**src/rtl/matmul5_seq.sv**
```systemverilog
// matmul5_seq: matrix-level sequencer in front of the 8-bit signed MAC.
// Snapshots A and B, then walks C = A x B in row-major order. For each
// element it presents row i of A and column j of B to the MAC, waits for
// mac_done, and stores the result and overflow bit. A per-element watchdog
// aborts the run if the MAC never answers.
module matmul5_seq #(
    parameter int DIM     = 5,
    parameter int W       = 8,
    parameter int TIMEOUT = 16
) (
    input  logic                   clk,
    input  logic                   rst_n,
    input  logic                   start,
    input  logic [DIM*DIM*W-1:0]   mat_a,
    input  logic [DIM*DIM*W-1:0]   mat_b,
    output logic [DIM*W-1:0]       mac_a,
    output logic [DIM*W-1:0]       mac_b,
    output logic                   mac_en,
    input  logic [W-1:0]           mac_result,
    input  logic                   mac_overflow,
    input  logic                   mac_done,
    output logic [DIM*DIM*W-1:0]   mat_c,
    output logic [DIM*DIM-1:0]     ovf_map,
    output logic                   ovf,
    output logic                   err,
    output logic                   busy,
    output logic                   done
);
    localparam int N  = DIM * DIM;
    localparam int IW = $clog2(DIM);
    localparam int EW = $clog2(N);
    localparam int CW = $clog2(TIMEOUT);

    typedef enum logic [1:0] {IDLE, SETUP, WAIT, FINISH} state_t;

    state_t          state, state_nx;
    logic [N*W-1:0]  a_q, b_q;
    logic [IW-1:0]   i, j;
    logic [CW-1:0]   wdog;
    logic [EW-1:0]   elem;
    logic            last;
    logic            expired;

    assign elem    = EW'(i) * EW'(DIM) + EW'(j);
    assign last    = (i == IW'(DIM - 1)) && (j == IW'(DIM - 1));
    assign expired = (wdog == CW'(TIMEOUT - 1));

    // State register
    always_ff @(posedge clk or negedge rst_n) begin
        if (!rst_n) state <= IDLE;
        else        state <= state_nx;
    end

    // Next-state decode; control outputs are pure decode of the state
    always_comb begin
        state_nx = state;
        mac_en   = 1'b0;
        busy     = 1'b1;
        done     = 1'b0;
        case (state)
            IDLE: begin
                busy = 1'b0;
                if (start) state_nx = SETUP;
            end
            SETUP: state_nx = WAIT;
            WAIT: begin
                mac_en = 1'b1;
                if (mac_done)     state_nx = last ? FINISH : SETUP;
                else if (expired) state_nx = FINISH;
            end
            FINISH: begin
                done     = 1'b1;
                state_nx = IDLE;
            end
            default: state_nx = IDLE;
        endcase
    end

    // Operand lanes come straight from the snapshots indexed by registered
    // (i,j); they only change in SETUP, so they are stable through WAIT.
    // Quiet (zero) whenever no element is in flight.
    always_comb begin
        mac_a = '0;
        mac_b = '0;
        if (state == SETUP || state == WAIT) begin
            for (int k = 0; k < DIM; k++) begin
                mac_a[k*W +: W] = a_q[W*(DIM*int'(i) + k) +: W];
                mac_b[k*W +: W] = b_q[W*(DIM*k + int'(j)) +: W];
            end
        end
    end

    // Datapath: snapshot, element walk, watchdog, result capture
    always_ff @(posedge clk or negedge rst_n) begin
        if (!rst_n) begin
            a_q     <= '0;
            b_q     <= '0;
            i       <= '0;
            j       <= '0;
            wdog    <= '0;
            mat_c   <= '0;
            ovf_map <= '0;
            ovf     <= 1'b0;
            err     <= 1'b0;
        end else begin
            case (state)
                IDLE: if (start) begin
                    a_q     <= mat_a;
                    b_q     <= mat_b;
                    i       <= '0;
                    j       <= '0;
                    mat_c   <= '0;
                    ovf_map <= '0;
                    ovf     <= 1'b0;
                    err     <= 1'b0;
                end
                SETUP: wdog <= '0;
                WAIT: begin
                    wdog <= wdog + 1'b1;
                    if (mac_done) begin
                        mat_c[elem*W +: W] <= mac_result;
                        ovf_map[elem]      <= mac_overflow;
                        // ovf tracks |ovf_map as it is built up
                        ovf                <= ovf | mac_overflow;
                        if (!last) begin
                            if (j == IW'(DIM - 1)) begin
                                j <= '0;
                                i <= i + 1'b1;
                            end else begin
                                j <= j + 1'b1;
                            end
                        end
                    end else if (expired) begin
                        err <= 1'b1;
                    end
                end
                default: ;
            endcase
        end
    end

endmodule

```
**config.mk**
```make
export PLATFORM = asap7
export DESIGN_NAME = matmul5_seq
export DESIGN_NICKNAME = d
export VERILOG_FILES = /design/src/rtl/matmul5_seq.sv
export SDC_FILE = /design/constraint.sdc
export NUM_CORES = 1
export LEC_CHECK = 0
export BUFFER_PORTS_ARGS = -buffer_cell BUFx2_ASAP7_75t_R
export CORE_ASPECT_RATIO = 1.2
export CORE_MARGIN = 0.75
export CORE_UTILIZATION = 30
export CORNER = BC
export CTS_CLUSTER_SIZE = 16
export DETAILED_ROUTE_END_ITERATION = 10
export PLACE_DENSITY = 0.49
export RECOVER_POWER = 100
export SYNTH_ARGS = -nofsm -noshare
export SYNTH_HDL_FRONTEND = slang
export SYNTH_SLANG_ARGS = --single-unit
```
**constraint.sdc**
```tcl
# times in ps, capacitances in fF
create_clock -name clk -period 1130 [get_ports clk]
set_input_delay 113 -clock clk [delete_from_list [all_inputs] [get_ports clk]]
set_output_delay 113 -clock clk [all_outputs]
set_load 2 [all_outputs]
```
# Word-level counts from Yosys, hierarchy flattened
# Index checks and enable logic that the tools add are counted.
[word_totals]
elab_cells = 101
out_inout_bits = 310
input_bits = 413
regBits = 639
[op_classes]
mul = 2
eq_ne = 13
n_shift = 12
mux = 36
n_addsub = 13
reduce_logical = 12
bitwise = 1
n_lt_le_gt_ge = 2
[op_table]
columns = ["operator", "n"]
rows = [
  ["200-bit by 32-bit indexed part select with 8-bit output", 4],
  ["200-bit two-way mux", 2],
  ["200-bit case mux with 2 select lines", 1],
  ["200-bit by 9-bit indexed part select with 8-bit output", 2],
  ["200-bit bitwise mux", 1],
  ["8-bit by 34-bit variable shift with 200-bit output (first input constant)", 1],
  ["200-bit by 10-bit indexed part select with 8-bit output", 1],
  ["200-bit by 11-bit indexed part select with 8-bit output", 1],
  ["200-bit by 7-bit indexed part select with 8-bit output", 1],
  ["200-bit by 8-bit indexed part select with 8-bit output", 1],
  ["8-bit by 34-bit indexed part select with 200-bit output", 1],
  ["40-bit two-way mux", 2],
  ["29-bit by 3-bit adder with 29-bit output (second input constant)", 2],
  ["25-bit two-way mux", 2],
  ["25-bit case mux with 2 select lines", 1],
  ["8-bit negator with 34-bit output", 1],
  ["29-bit by 2-bit adder with 29-bit output (second input constant)", 1],
  ["25-bit bitwise mux", 1],
  ["3-bit two-way mux", 7],
  ["2-bit != test (second input constant)", 6],
  ["3-bit case mux with 2 select lines", 2],
  ["4-bit by 3-bit adder with 5-bit output (first input constant)", 2],
  ["1-bit two-way mux", 8],
  ["2-bit two-way mux", 4],
  ["28 further kinds", 36],
]

# Longest topological paths before layout
# Gate-level depths: netlist of the first run.
[depth]
depth_word = 9
mapped_depth = 18
ltp_nobuf = 11

# Least setup slack after synthesis of the first run
# No wires, ideal clock.
[synth_timing]
path_kind = "register to register"
start = "reg i[1]"
end = "reg mat_c[44]"
path_slack_ps = 682.3
stages_incl_launch_ff = 17
setup_ps = 15.0
synth_period_minus_slack_ps = 447.7
arrival_ps = 432.7
path_cell_list = "DFFASRHQNx1 > BUFx6f > INVx2 > BUFx2 > BUFx2 > BUFx2 > FAx1 > BUFx2 > INVx1 > NAND2x1 > FAx1 > INVx1 > AND3x2 > AND2x2 > BUFx3 > BUFx2 > AO32x1"
[synth_via]
elab_chain_len = 7
[synth_lines]
columns = ["element", "line_no", "rtl"]
rows = [
  ["from (decl)", "38", "logic [IW-1:0] i, j;"],
  ["from (signal assigned)", "128", "i <= i + 1'b1;"],
  ["3-bit by 3-bit multiplier with 5-bit output (*)", "44", "assign elem = EW'(i) * EW'(DIM) + EW'(j);"],
  ["5-bit by 3-bit adder with 5-bit output (*)", "44", ""],
  ["8-bit negator with 34-bit output (*)", "121", "mat_c[elem*W +: W] <= mac_result;"],
  ["8-bit by 34-bit indexed part select with 200-bit output / 8-bit by 34-bit variable shift with 200-bit output (equally long branches)", "121", ""],
  ["200-bit bitwise mux (*)", "121", ""],
  ["200-bit two-way mux (*)", "120", "if (mac_done) begin"],
  ["200-bit case mux with 2 select lines (*)", "106", "case (state)"],
  ["to (signal, indexed assignment)", "121", ""],
  ["to (decl)", "22", "output logic [DIM*DIM*W-1:0] mat_c,"],
]
# Mark *: on every way between the ends. The rest lies on a longest branch, timed or not. The select of a mux whose other input is x is not followed.
# A chain may end at the register's enable or synchronous reset.

# Worst setup path in the final report of the first run
[layout_timing]
start = "reg state[0]"
end = "reg b_q[180]"
[layout_via]
elab_chain_len = 2
[layout_lines]
columns = ["element", "line_no", "rtl"]
rows = [
  ["from (decl)", "36", "state_t state, state_nx;"],
  ["from (signal assigned)", "51", "else state <= state_nx;"],
  ["2-bit logical NOT", "106", ""],
  ["2-bit AND reduction (no line)", "-", ""],
  ["to (signal assigned)", "109", "b_q <= mat_b;"],
  ["to (decl)", "37", "logic [N*W-1:0] a_q, b_q;"],
]
# Every way passes these cells.

==> reports/results.txt, run 1 <==
Run status: finished, violations left
Failing checks: capacitance limit, slew limit
Detailed Place HPWL: 12,900 microns
Htree depth: 2
Mean routed wirelength per cell: 3.41 microns
Final Hold Fails: 0
DRT Pass-1 Iters: 5
Mapped cell area: 500 sq um
Gate Count Post-Synth: 3,592
RSZ-0062 raised after global routing: no
Max incr delay on CP: 184 ps
CP required: 1184 ps
Max cap viols: 5
Vias per cell: 7.67
GRT Util Overall: 0.113
Fin crit period: 717 ps
Die height: 46.2 microns
Ys async rst share: 1.00
CTS Buffer Depth: 3
Max transition margin: -0.492
Setup CP Type: flip-flop to flip-flop
Power, Total: 4.38 mW
M4 wire len: 1900 microns
Grt total ovfl: 0
Synthesis warning total: 1
Width of the chip: 38.8 microns
Max Fanout on Critical Path: 129
# hold bufs at CTS: 0
Final period utilization: 0.635
Rows: 165
Hold Slack: 38.6 ps
PostCTS Resize Cnt: 0
Share of cells above drive strength 1: 0.309
Top-area cell type share of the netlist area: 0.484
Synth top area cells: DFFASRHQNx1, AO21x1, OA211x2
Hold Path Class: flip-flop to flip-flop
Skew-Pair Late Insertion Delay: 72 ps
Power Density: 7380 mW/mm^2
PortBufs: 722
Worst Path Arrival: 772 ps
Final setup violation count: 0
Post-route antenna net violation count: 0
Post-synthesis sequential area ratio: 0.484
LEAKAGE: 286 nW
GP Congestion: 0.588
Largest net degree at the start of global routing: 143
Slowest-stage cell, CP: AND3x1
# Post-CTS Setup Buffers: 0
Crit end category: flip-flop
Worst-Margin Slew: 477 ps
WL M3: 7990 microns
DRT iter0 DRCs: 1,194
CTS tree: built
Area leader, netlist: DFFASRHQNx1
Initial Utilization: 0.301
Most frequent CP cell: BUFx2
Core Box Area: 0.00166 sq mm
M2 Wirelength: 7190 microns
Final Max Slew Viols: 815
Reg clk slew, reported paths: 13 ps
Crit-path leading delay family: buffers and inverters
Antenna Cells: 0
First-pass GRT wire length: 24,200 microns
Fin nets: 5,169
Cell breakdown of the critical path: AND3x1, BUFx2, BUFx2, AND2x2, AO21x1
Detailed-route DRC error count: 0
Num ports: 723
Vias: 39,700
Crit path buffers/inverters: 2
Skew final: 8.06 ps
Full die area: 0.00179 sq mm
Fin util: 0.358
Netlist cell types: 46
Synth Flop Type: DFFASRHQNx1
Vias in the first global route: 33,700
Avg Cell Area, Syn: 0.139 sq um
Total CTS buffers: 45
Area Growth Syn to Fin: 18.7%
Clock sink total: 639
VDD IR max: 2280 uV
Flops & latches, synth: 639
Fill count: 8,488
Final setup TNS: 0 ps
Cell chosen for the clock root: BUFx16f
Peak Freq: 1.39 GHz
Routed WL: 17,600 microns
Worst setup SP type: flip-flop
area by class of cell:
class                   instances  area (sq um)  area share
clock buffers                  48          20.0      0.0338
well taps                     413          12.0      0.0203
flip-flops and latches        639           242       0.408
tie cells                     639          27.9      0.0471
multi-input cells            2169           214       0.360
inverters                     504          22.1      0.0371
clock inverters                 1         0.146    0.000245
repair buffers                756          55.6      0.0936
synthesized netlist by cell type, types with 2 or more instances:
cell	number
AOI211x1	12
DFFASRHQNx1	639
AO21x1	612
AO32x1	54
XOR2x2	4
AO22x1	22
AND3x2	2
AND3x1	74
AOI22x1	4
NAND2x2	7
OA211x2	233
OAI22x1	121
AND4x1	16
NOR2x1	251
BUFx2	243
AO221x1	12
AND2x2	283
OR3x1	76
BUFx6f	17
FAx1	2
OR5x1	3
AND5x1	4
OA21x2	103
OAI21x1	36
BUFx3	18
XNOR2x2	12
OR4x1	6
NAND2x1	189
INVx1	503
OR2x2	15
AOI21x1	4
power breakdown:
part | total [mW] | switching, mW | internal [mW]
combinational | 2.19 | 1.14 | 1.06
clock | 0.858 | 0.320 | 0.538
sequential | 1.33 | 0.213 | 1.12
layout by cell type, fill, tap and decap left out, types with 5 or more instances in the layout:
cell type	instances
TIEHIx1	639
AO221x1	12
OA21x2	103
BUFx24	42
DFFASRHQNx1	639
AND2x2	283
AND3x1	75
BUFx6f	5
BUFx16f	5
AO21x1	612
OR2x2	15
XNOR2x2	12
OAI22x1	121
NAND2x1	192
OA211x2	233
AOI211x1	12
BUFx2	744
INVx1	503
NOR2x1	251
AO22x1	22
OAI21x1	36
BUFx3	8
AO32x1	54
OR4x1	6
AND4x1	16
OR3x1	76
metal layers:
metal | GRT usage | part of all wire | vias to the layer above
M1 | - | - | 13600
M2 | 0.280 | 0.41 | 23000
M3 | 0.211 | 0.45 | 2638
M4 | 0.0408 | 0.11 | 397
M5 | 0.0244 | 0.032 | 2
M6 | 0 | 0 | 0
M7 | 0 | 0 | -
sequential cells by signal, indices dropped and copies added (netlist names):
signal and flops:
wdog 4, j 3, i 3, ovf 1, ovf_map 25, state 2
b_q 200, err 1, mat_c 200, a_q 200
path summary, 6_finish.rpt:
path,startpoint,end,slack (ps),cells past startpoint
worst max-delay path,state[0],b_q[180],413,5
worst min-delay path,mat_c[71],mat_c[71],39,1
worst max register to register,state[0],b_q[180],413,5
worst min register to register,mat_c[71],mat_c[71],39,1
max in group asynchronous,rst_n,mat_c[158],639,4
min in group asynchronous,rst_n,b_q[177],74,1
cells by family after synthesis:
logic type,synth area share
AOI/OAI and AO/OA,0.257
buffers and inverters,0.0878
and+or+nand+nor,0.165
DFF,0.484
xor gates and xnor gates,0.00548
adders and majority gates,0.000816
other,0.0000874
through the flow:
step	std cells	area, sq um	setup WS (ps)
global route	5169	594	412
CTS	5167	595	512
detailed placement	5118	575	598
finish	5169	594	413
global placement	5118	575	604
floorplan	4230	528	682
Power figures use the tool's default switching activity.
==> run 2: changes to the inputs <==
--- a/config.mk
+++ b/config.mk
@@ -12,7 +12,7 @@
 export CORNER = BC
 export CTS_CLUSTER_SIZE = 16
 export DETAILED_ROUTE_END_ITERATION = 10
-export PLACE_DENSITY = 0.49
+export PLACE_DENSITY = 0.51
 export RECOVER_POWER = 100
 export SYNTH_ARGS = -nofsm -noshare
 export SYNTH_HDL_FRONTEND = slang
==> constraint.sdc (replaced) <==
# times in ps, capacitances in fF
create_clock -name clk -period 630 [get_ports clk]
set_input_delay 63 -clock clk [delete_from_list [all_inputs] [get_ports clk]]
set_output_delay 63 -clock clk [all_outputs]
set_load 2 [all_outputs]
==> run 2 against run 1 <==
The run still ends with capacitance limit, slew limit unresolved. Non-clock buffer count up 306. Clock skew up 0.41 ps. Sequential power increased by 80%. Setup slack got worse by 370 ps. Final area up 3.9%. Register-to-register slack got worse by 370 ps. Worst hold slack got worse by 34 ps. Via count up 3.1%. Die area is the same. Combinational power rose by 79%. Maximum frequency up 22%. Critical path type unchanged. Largest power group unchanged.
==> reports/results.txt, run 2 (synthesis results as in run 1) <==
Run status: finished, violations left (unchanged)
Failing checks: capacitance limit, slew limit (unchanged)
Comb pwr share: 0.501 (about the same)
Initial Utilization: 0.301 (unchanged)
Fin nets: 5,475 (was 5,169)
Vias: 40,900 (was 39,700)
Skew final: 8.47 ps (was 8.06 ps)
# Post-CTS Setup Buffers: 0 (unchanged)
Reg2Reg Setup Slack: 41 ps (was 413 ps)
Final period utilization: 0.934 (was 0.635)
Antenna Cells: 0 (unchanged)
Routed WL: 17,500 microns (was 17,600 microns)
Peak Freq: 1.70 GHz (was 1.39 GHz)
Skew-Pair Late Insertion Delay: 73 ps (was 72 ps)
Worst-Margin Slew: 569 ps (was 477 ps)
Max Fanout on Critical Path: 78 (was 129)
Pint: 4.82 mW (was 2.71 mW)
Sequential share of power: 0.305 (was 0.303)
Setup CP Type: flip-flop to flip-flop (unchanged)
Reg clk slew, reported paths: 14 ps (was 13 ps)
Final setup margin: 41.3 ps (was 413 ps)
Hold_sp: mat_a[148] (was mat_c[71])
Rows: 165 (unchanged)
Num ports: 723 (unchanged)
Clk network pwr share: 0.194 (was 0.196)
CP required: 686 ps (was 1184 ps)
Final Hold Fails: 0 (unchanged)
Biggest registers after layout: a_q x200, b_q x200, mat_c x200 (unchanged)
Final setup TNS: 0 ps (unchanged)
Width of the chip: 38.8 microns (unchanged)
Clock sink total: 639 (unchanged)
Commonest non-fill, non-tap cells in the layout: BUFx2, DFFASRHQNx1, TIEHIx1 (unchanged)
Largest net degree at the start of global routing: 123 (was 143)
Power Density: 12,700 mW/mm^2 (was 7380 mW/mm^2)
Final setup violation count: 0 (unchanged)
Worst setup SP type: flip-flop (unchanged)
CTS Buffer Depth: 3 (unchanged)
Hold Path Class: primary input to flip-flop (was flip-flop to flip-flop)
First-pass GRT wire length: 24,500 microns (was 24,200 microns)
Vias per cell: 7.47 (was 7.67)
Total CTS buffers: 45 (unchanged)
Worst R2R Path Depth: 4 (was 5)
Leading cell type in the layout, fill and taps excluded: BUFx2 (unchanged)
Detailed Place HPWL: 12,800 microns (was 12,900 microns)
Fin crit period: 589 ps (was 717 ps)
Die height: 46.2 microns (unchanged)
VDD IR max: 4040 uV (was 2280 uV)
Htree depth: 2 (unchanged)
Share of cells above drive strength 1: 0.351 (was 0.309)
GP Congestion: 0.593 (was 0.588)
Final Max Slew Viols: 321 (was 815)
Dpl ws: 114 ps (was 598 ps)
Area Growth Syn to Fin: 23.3% (was 18.7%)
Mean routed wirelength per cell: 3.20 microns (was 3.41 microns)
Hold Crit Endpoint: a_q[148] (was mat_c[71])
Max cap viols: 2 (was 5)
PostCTS Resize Cnt: 0 (unchanged)
Vias in the first global route: 35,600 (was 33,700)
Full die area: 0.00179 sq mm (unchanged)
Switching Power: 3.00 mW (was 1.67 mW)
Cell chosen for the clock root: BUFx16f (unchanged)
Grt total ovfl: 0 (unchanged)
Net Sw Frac: 0.383 (was 0.381)
DRT iter0 DRCs: 1,148 (was 1,194)
Post-route antenna net violation count: 0 (unchanged)
Reg2reg end: a_q[91] (was b_q[180])
Crit end category: flip-flop (unchanged)
Worst Path Arrival: 645 ps (was 772 ps)
Core Box Area: 0.00166 sq mm (unchanged)
Max transition margin: -0.777 (was -0.492)
Fill count: 8,482 (was 8,488)
Reg2reg start: state[0] (unchanged)
RSZ-0062 raised after global routing: no (unchanged)
PortBufs: 722 (unchanged)
LEAKAGE: 301 nW (was 286 nW)
GRT Util Overall: 0.113 (about the same)
CTS tree: built (unchanged)
DRT Pass-1 Iters: 4 (was 5)
Hold path depth: 2 (was 1)
Detailed-route DRC error count: 0 (unchanged)
==> run 2: changes by cell type in the layout (fill, tap and decap cells not counted), sizes merged <==
cell,delta
INV,+1
CKINVDC,+1
BUF,+304
==> run 2: layer usage <==
layer | up-vias | track usage | routed length (microns)
M1 | 14300 | - | -
M2 | 23300 | 0.281 | 7010
M3 | 2895 | 0.212 | 7910
M4 | 384 | 0.0395 | 2040
M5 | 2 | 0.0239 | 556
M6 | 0 | 0 | 1
M7 | - | 0 | 0
==> run 2: what timing repair did <==
action / CTS / global route
hold buffers: 296 / 1
setup endpoints to repair: 0 / 0
hold endpoints to repair: 259 / 1
==> run 2: critical path, stage by stage, from the launching register on <==
cell	delay [ps]
DFFASRHQNx1	102
AND3x1	240
BUFx2	113
AND2x2	35
AO21x1	12
==> run 2: per-stage QoR <==
| stage | util | cell area [sq um] | hold slack (ps) | instances | power, mW |
|---|---|---|---|---|---|
| 2_1_floorplan | - | 528 | 36.9 | 4230 | 5.47 |
| 3_3_place_gp | 0.347 | 576 | 38.7 | 5125 | 6.25 |
| 3_5_place_dp | 0.347 | 576 | 38.7 | 5125 | 6.25 |
| 4_1_cts | 0.372 | 617 | 0.0195 | 5470 | 7.81 |
| 5_1_grt | 0.372 | 617 | 1.98 | 5475 | 8.09 |
| 6_report | 0.372 | 617 | 4.32 | 5475 | 7.82 |
==> run 2: final cells by class <==
| cell class | instances | area, sq um | area share |
|---|---|---|---|
| repair buffers | 1062 | 78.8 | 0.128 |
| well taps | 413 | 12.0 | 0.0195 |
| clock buffers | 46 | 19.2 | 0.0311 |
| tie cells | 639 | 27.9 | 0.0453 |
| clock inverters | 3 | 0.729 | 0.00118 |
| flip-flops and latches | 639 | 242 | 0.393 |
| multi-input cells | 2169 | 214 | 0.347 |
| inverters | 504 | 22.1 | 0.0358 |
==> run 2: power by group through the flow <==
stage / logic [mW] / registers [mW] / clock network [mW]
after floorplan: 3.14 / 2.33 / 0
after detailed placement: 3.83 / 2.42 / 0
after global placement: 3.83 / 2.42 / 0
after CTS: 3.89 / 2.39 / 1.53
after global routing: 4.10 / 2.42 / 1.58
final: 3.92 / 2.39 / 1.51
==> run 2: how the worst max path moves through the flow <==
| stage | start | to | slack, ps | cells after the start |
|---|---|---|---|---|
| floorplan | i[1] | mat_c[44] | 182 | 16 |
| global placement | i[0] | mat_c[164] | 120 | 9 |
| detailed placement | i[0] | ovf_map[1] | 114 | 10 |
| CTS | state[1] | mac_b[1] | 54 | 6 |
| global route | state[1] | mac_b[1] | 27 | 6 |
| finish | state[0] | a_q[91] | 41 | 4 |
==> run 3: changes to the inputs <==
--- a/config.mk
+++ b/config.mk
@@ -12,7 +12,7 @@
 export CORNER = BC
 export CTS_CLUSTER_SIZE = 16
 export DETAILED_ROUTE_END_ITERATION = 10
-export PLACE_DENSITY = 0.51
+export PLACE_DENSITY = 0.49
 export RECOVER_POWER = 100
 export SYNTH_ARGS = -nofsm -noshare
 export SYNTH_HDL_FRONTEND = slang
==> run 3 against run 2 <==
The run still ends with capacitance limit, slew limit unresolved. Die area unchanged. Routed wire length rose by 1.1%. Register-to-register slack gained 39 ps. Final area decreased by 0.56%. Clock-buffer cell count up 2. Power hardly changed. Worst hold slack improved by 8.4 ps. Global-route usage rose by 0.13 points.
==> reports/results.txt, run 3 (synthesis results as in run 1) <==
Placed insts: 5,127 (was 5,125)
Clock sink total: 639 (unchanged)
DRT Pass-1 Iters: 4 (unchanged)
Fill count: 8,415 (was 8,482)
Vias per cell: 7.45 (was 7.47)
Antenna Cells: 0 (unchanged)
Setup CP Type: flip-flop to primary output (was flip-flop to flip-flop)
CP required: 567 ps (was 686 ps)
Htree depth: 2 (unchanged)
Total CTS buffers: 45 (unchanged)
Largest net degree at the start of global routing: 143 (was 123)
CTS Buffer Depth: 3 (unchanged)
Cell chosen for the clock root: BUFx16f (unchanged)
Final non-filler cell total: 5,431 (was 5,475)
Worst-Margin Slew: 497 ps (was 569 ps)
Switching Power: 2.99 mW (was 3.00 mW)
Num ports: 723 (unchanged)
Max Fanout on Critical Path: 113 (was 78)
Final setup violation count: 0 (unchanged)
Failing checks: capacitance limit, slew limit (unchanged)
Final setup TNS: 0 ps (unchanged)
Commonest non-fill, non-tap cells in the layout: BUFx2, DFFASRHQNx1, TIEHIx1 (unchanged)
Pint: 4.83 mW (was 4.82 mW)
Hold_sp: mat_a[177] (was mat_a[148])
Core Box Area: 0.00166 sq mm (unchanged)
Biggest registers after layout: a_q x200, b_q x200, mat_c x200 (unchanged)
Hold Crit Endpoint: a_q[177] (was a_q[148])
Reg clk slew, reported paths: 17 ps (was 14 ps)
GP Congestion: 0.591 (was 0.593)
Max transition margin: -0.555 (was -0.777)
Grt total ovfl: 0 (unchanged)
Skew final: 9.37 ps (was 8.47 ps)
GRT Util Overall: 0.114 (was 0.113)
Detailed-route DRC error count: 0 (unchanged)
Skew-Pair Late Insertion Delay: 74 ps (was 73 ps)
Detailed Place HPWL: 12,900 microns (was 12,800 microns)
Leading cell type in the layout, fill and taps excluded: BUFx2 (unchanged)
Power Density: 12,700 mW/mm^2 (about the same)
Final period utilization: 0.969 (was 0.934)
Post-route antenna net violation count: 0 (unchanged)
Area Growth Syn to Fin: 22.6% (was 23.3%)
Width of the chip: 38.8 microns (unchanged)
Worst R2R Path Depth: 5 (was 4)
Reg2reg end: mat_c[197] (was a_q[91])
Net Sw Frac: 0.382 (was 0.383)
Final Hold Fails: 0 (unchanged)
Initial Utilization: 0.301 (unchanged)
LEAKAGE: 298 nW (was 301 nW)
First-pass GRT wire length: 24,700 microns (was 24,500 microns)
Run status: finished, violations left (unchanged)
CTS tree: built (unchanged)
Comb pwr share: 0.498 (was 0.501)
Mean routed wirelength per cell: 3.26 microns (was 3.20 microns)
Clk network pwr share: 0.197 (was 0.194)
PortBufs: 722 (unchanged)
Rows: 165 (unchanged)
Vias in the first global route: 35,500 (was 35,600)
Worst Path Arrival: 547 ps (was 645 ps)
Full die area: 0.00179 sq mm (unchanged)
RSZ-0062 raised after global routing: no (unchanged)
Worst setup SP type: flip-flop (unchanged)
VDD IR max: 3560 uV (was 4040 uV)
Final Max Slew Viols: 625 (was 321)
Hold Path Class: primary input to flip-flop (unchanged)
Hold path depth: 3 (was 2)
Routed WL: 17,700 microns (was 17,500 microns)
Fin crit period: 610 ps (was 589 ps)
Sequential share of power: 0.305 (about the same)
Max cap viols: 5 (was 2)
Crit end category: primary output (was flip-flop)
Reg2Reg Setup Slack: 80 ps (was 41 ps)
Vias: 40,400 (was 40,900)
Peak Freq: 1.64 GHz (was 1.70 GHz)
Fin nets: 5,431 (was 5,475)
Die height: 46.2 microns (unchanged)
DRT iter0 DRCs: 1,081 (was 1,148)
Reg2reg start: state[0] (unchanged)
Share of cells above drive strength 1: 0.346 (was 0.351)
## run 3: cell count changes in the layout (fill, tap and decap cells not counted), moves of 2 or more
| cell | change |
|---|---|
| BUFx24 | +2 |
| BUFx6f | -2 |
| BUFx2 | -37 |
| BUFx16f | -2 |
| BUFx3 | -3 |
## run 3: metal layers
metal	global-route usage	wire (microns)
M5	0.0216	499
M3	0.217	8100
M4	0.0421	1990
M2	0.282	7110
M6	0	0
M7	0	0
## run 3: metrics by stage
step / setup WS (ps) / total power [mW] / hold WS, ps / instance area [sq um] / utilization
floorplan: 182 / 5.47 / 36.9 / 528 / -
global placement: 161 / 6.24 / 38.1 / 576 / 0.347
detailed placement: 158 / 6.25 / 38.3 / 576 / 0.347
CTS: 76.7 / 7.83 / 0.00809 / 615 / 0.370
global route: 19.2 / 8.10 / 5.61 / 613 / 0.370
finish: 19.6 / 7.82 / 12.7 / 613 / 0.370
## run 3: power groups by stage
stage	logic, mW	registers, mW	clock network, mW
after floorplan	3.14	2.33	0
after global placement	3.83	2.41	0
after detailed placement	3.83	2.41	0
after CTS	3.88	2.39	1.56
after global routing	4.08	2.41	1.61
final	3.89	2.38	1.54
## run 3: worst max path at each step
stage | slack (ps) | to | startpoint
floorplan | 182 | mat_c[44] | i[1]
global placement | 161 | mat_c[133] | j[0]
detailed placement | 158 | mat_c[133] | j[0]
CTS | 77 | mac_a[8] | state[1]
global route | 19 | mac_a[9] | i[0]
finish | 20 | mac_b[6] | j[1]
## run 3: worst max-delay path, cell delays in order (launching register included)
cell and delay, ps:
DFFASRHQNx1 45, BUFx6f 22, BUFx6f 53, OA211x2 93, OR3x1 35, OA211x2 36, BUFx2 17
## run 3: layout make-up
cell class	instances	area [sq um]	area share
multi-input combinational	2169	214	0.349
timing repair buffer	1018	74.9	0.122
clock buffer	48	20.0	0.0327
tie	639	27.9	0.0456
clock inverter	1	0.146	0.000238
inverter	504	22.1	0.0360
tap	413	12.0	0.0196
sequential	639	242	0.395
## run 3: repair_timing
item | 4_1_cts | 5_1_grt
hold buffers | 254 | 0
gates resized for setup | 0 | 0
setup endpoints to repair | 0 | 0
hold endpoints to repair | 231 | 0
setup buffers | 0 | 0
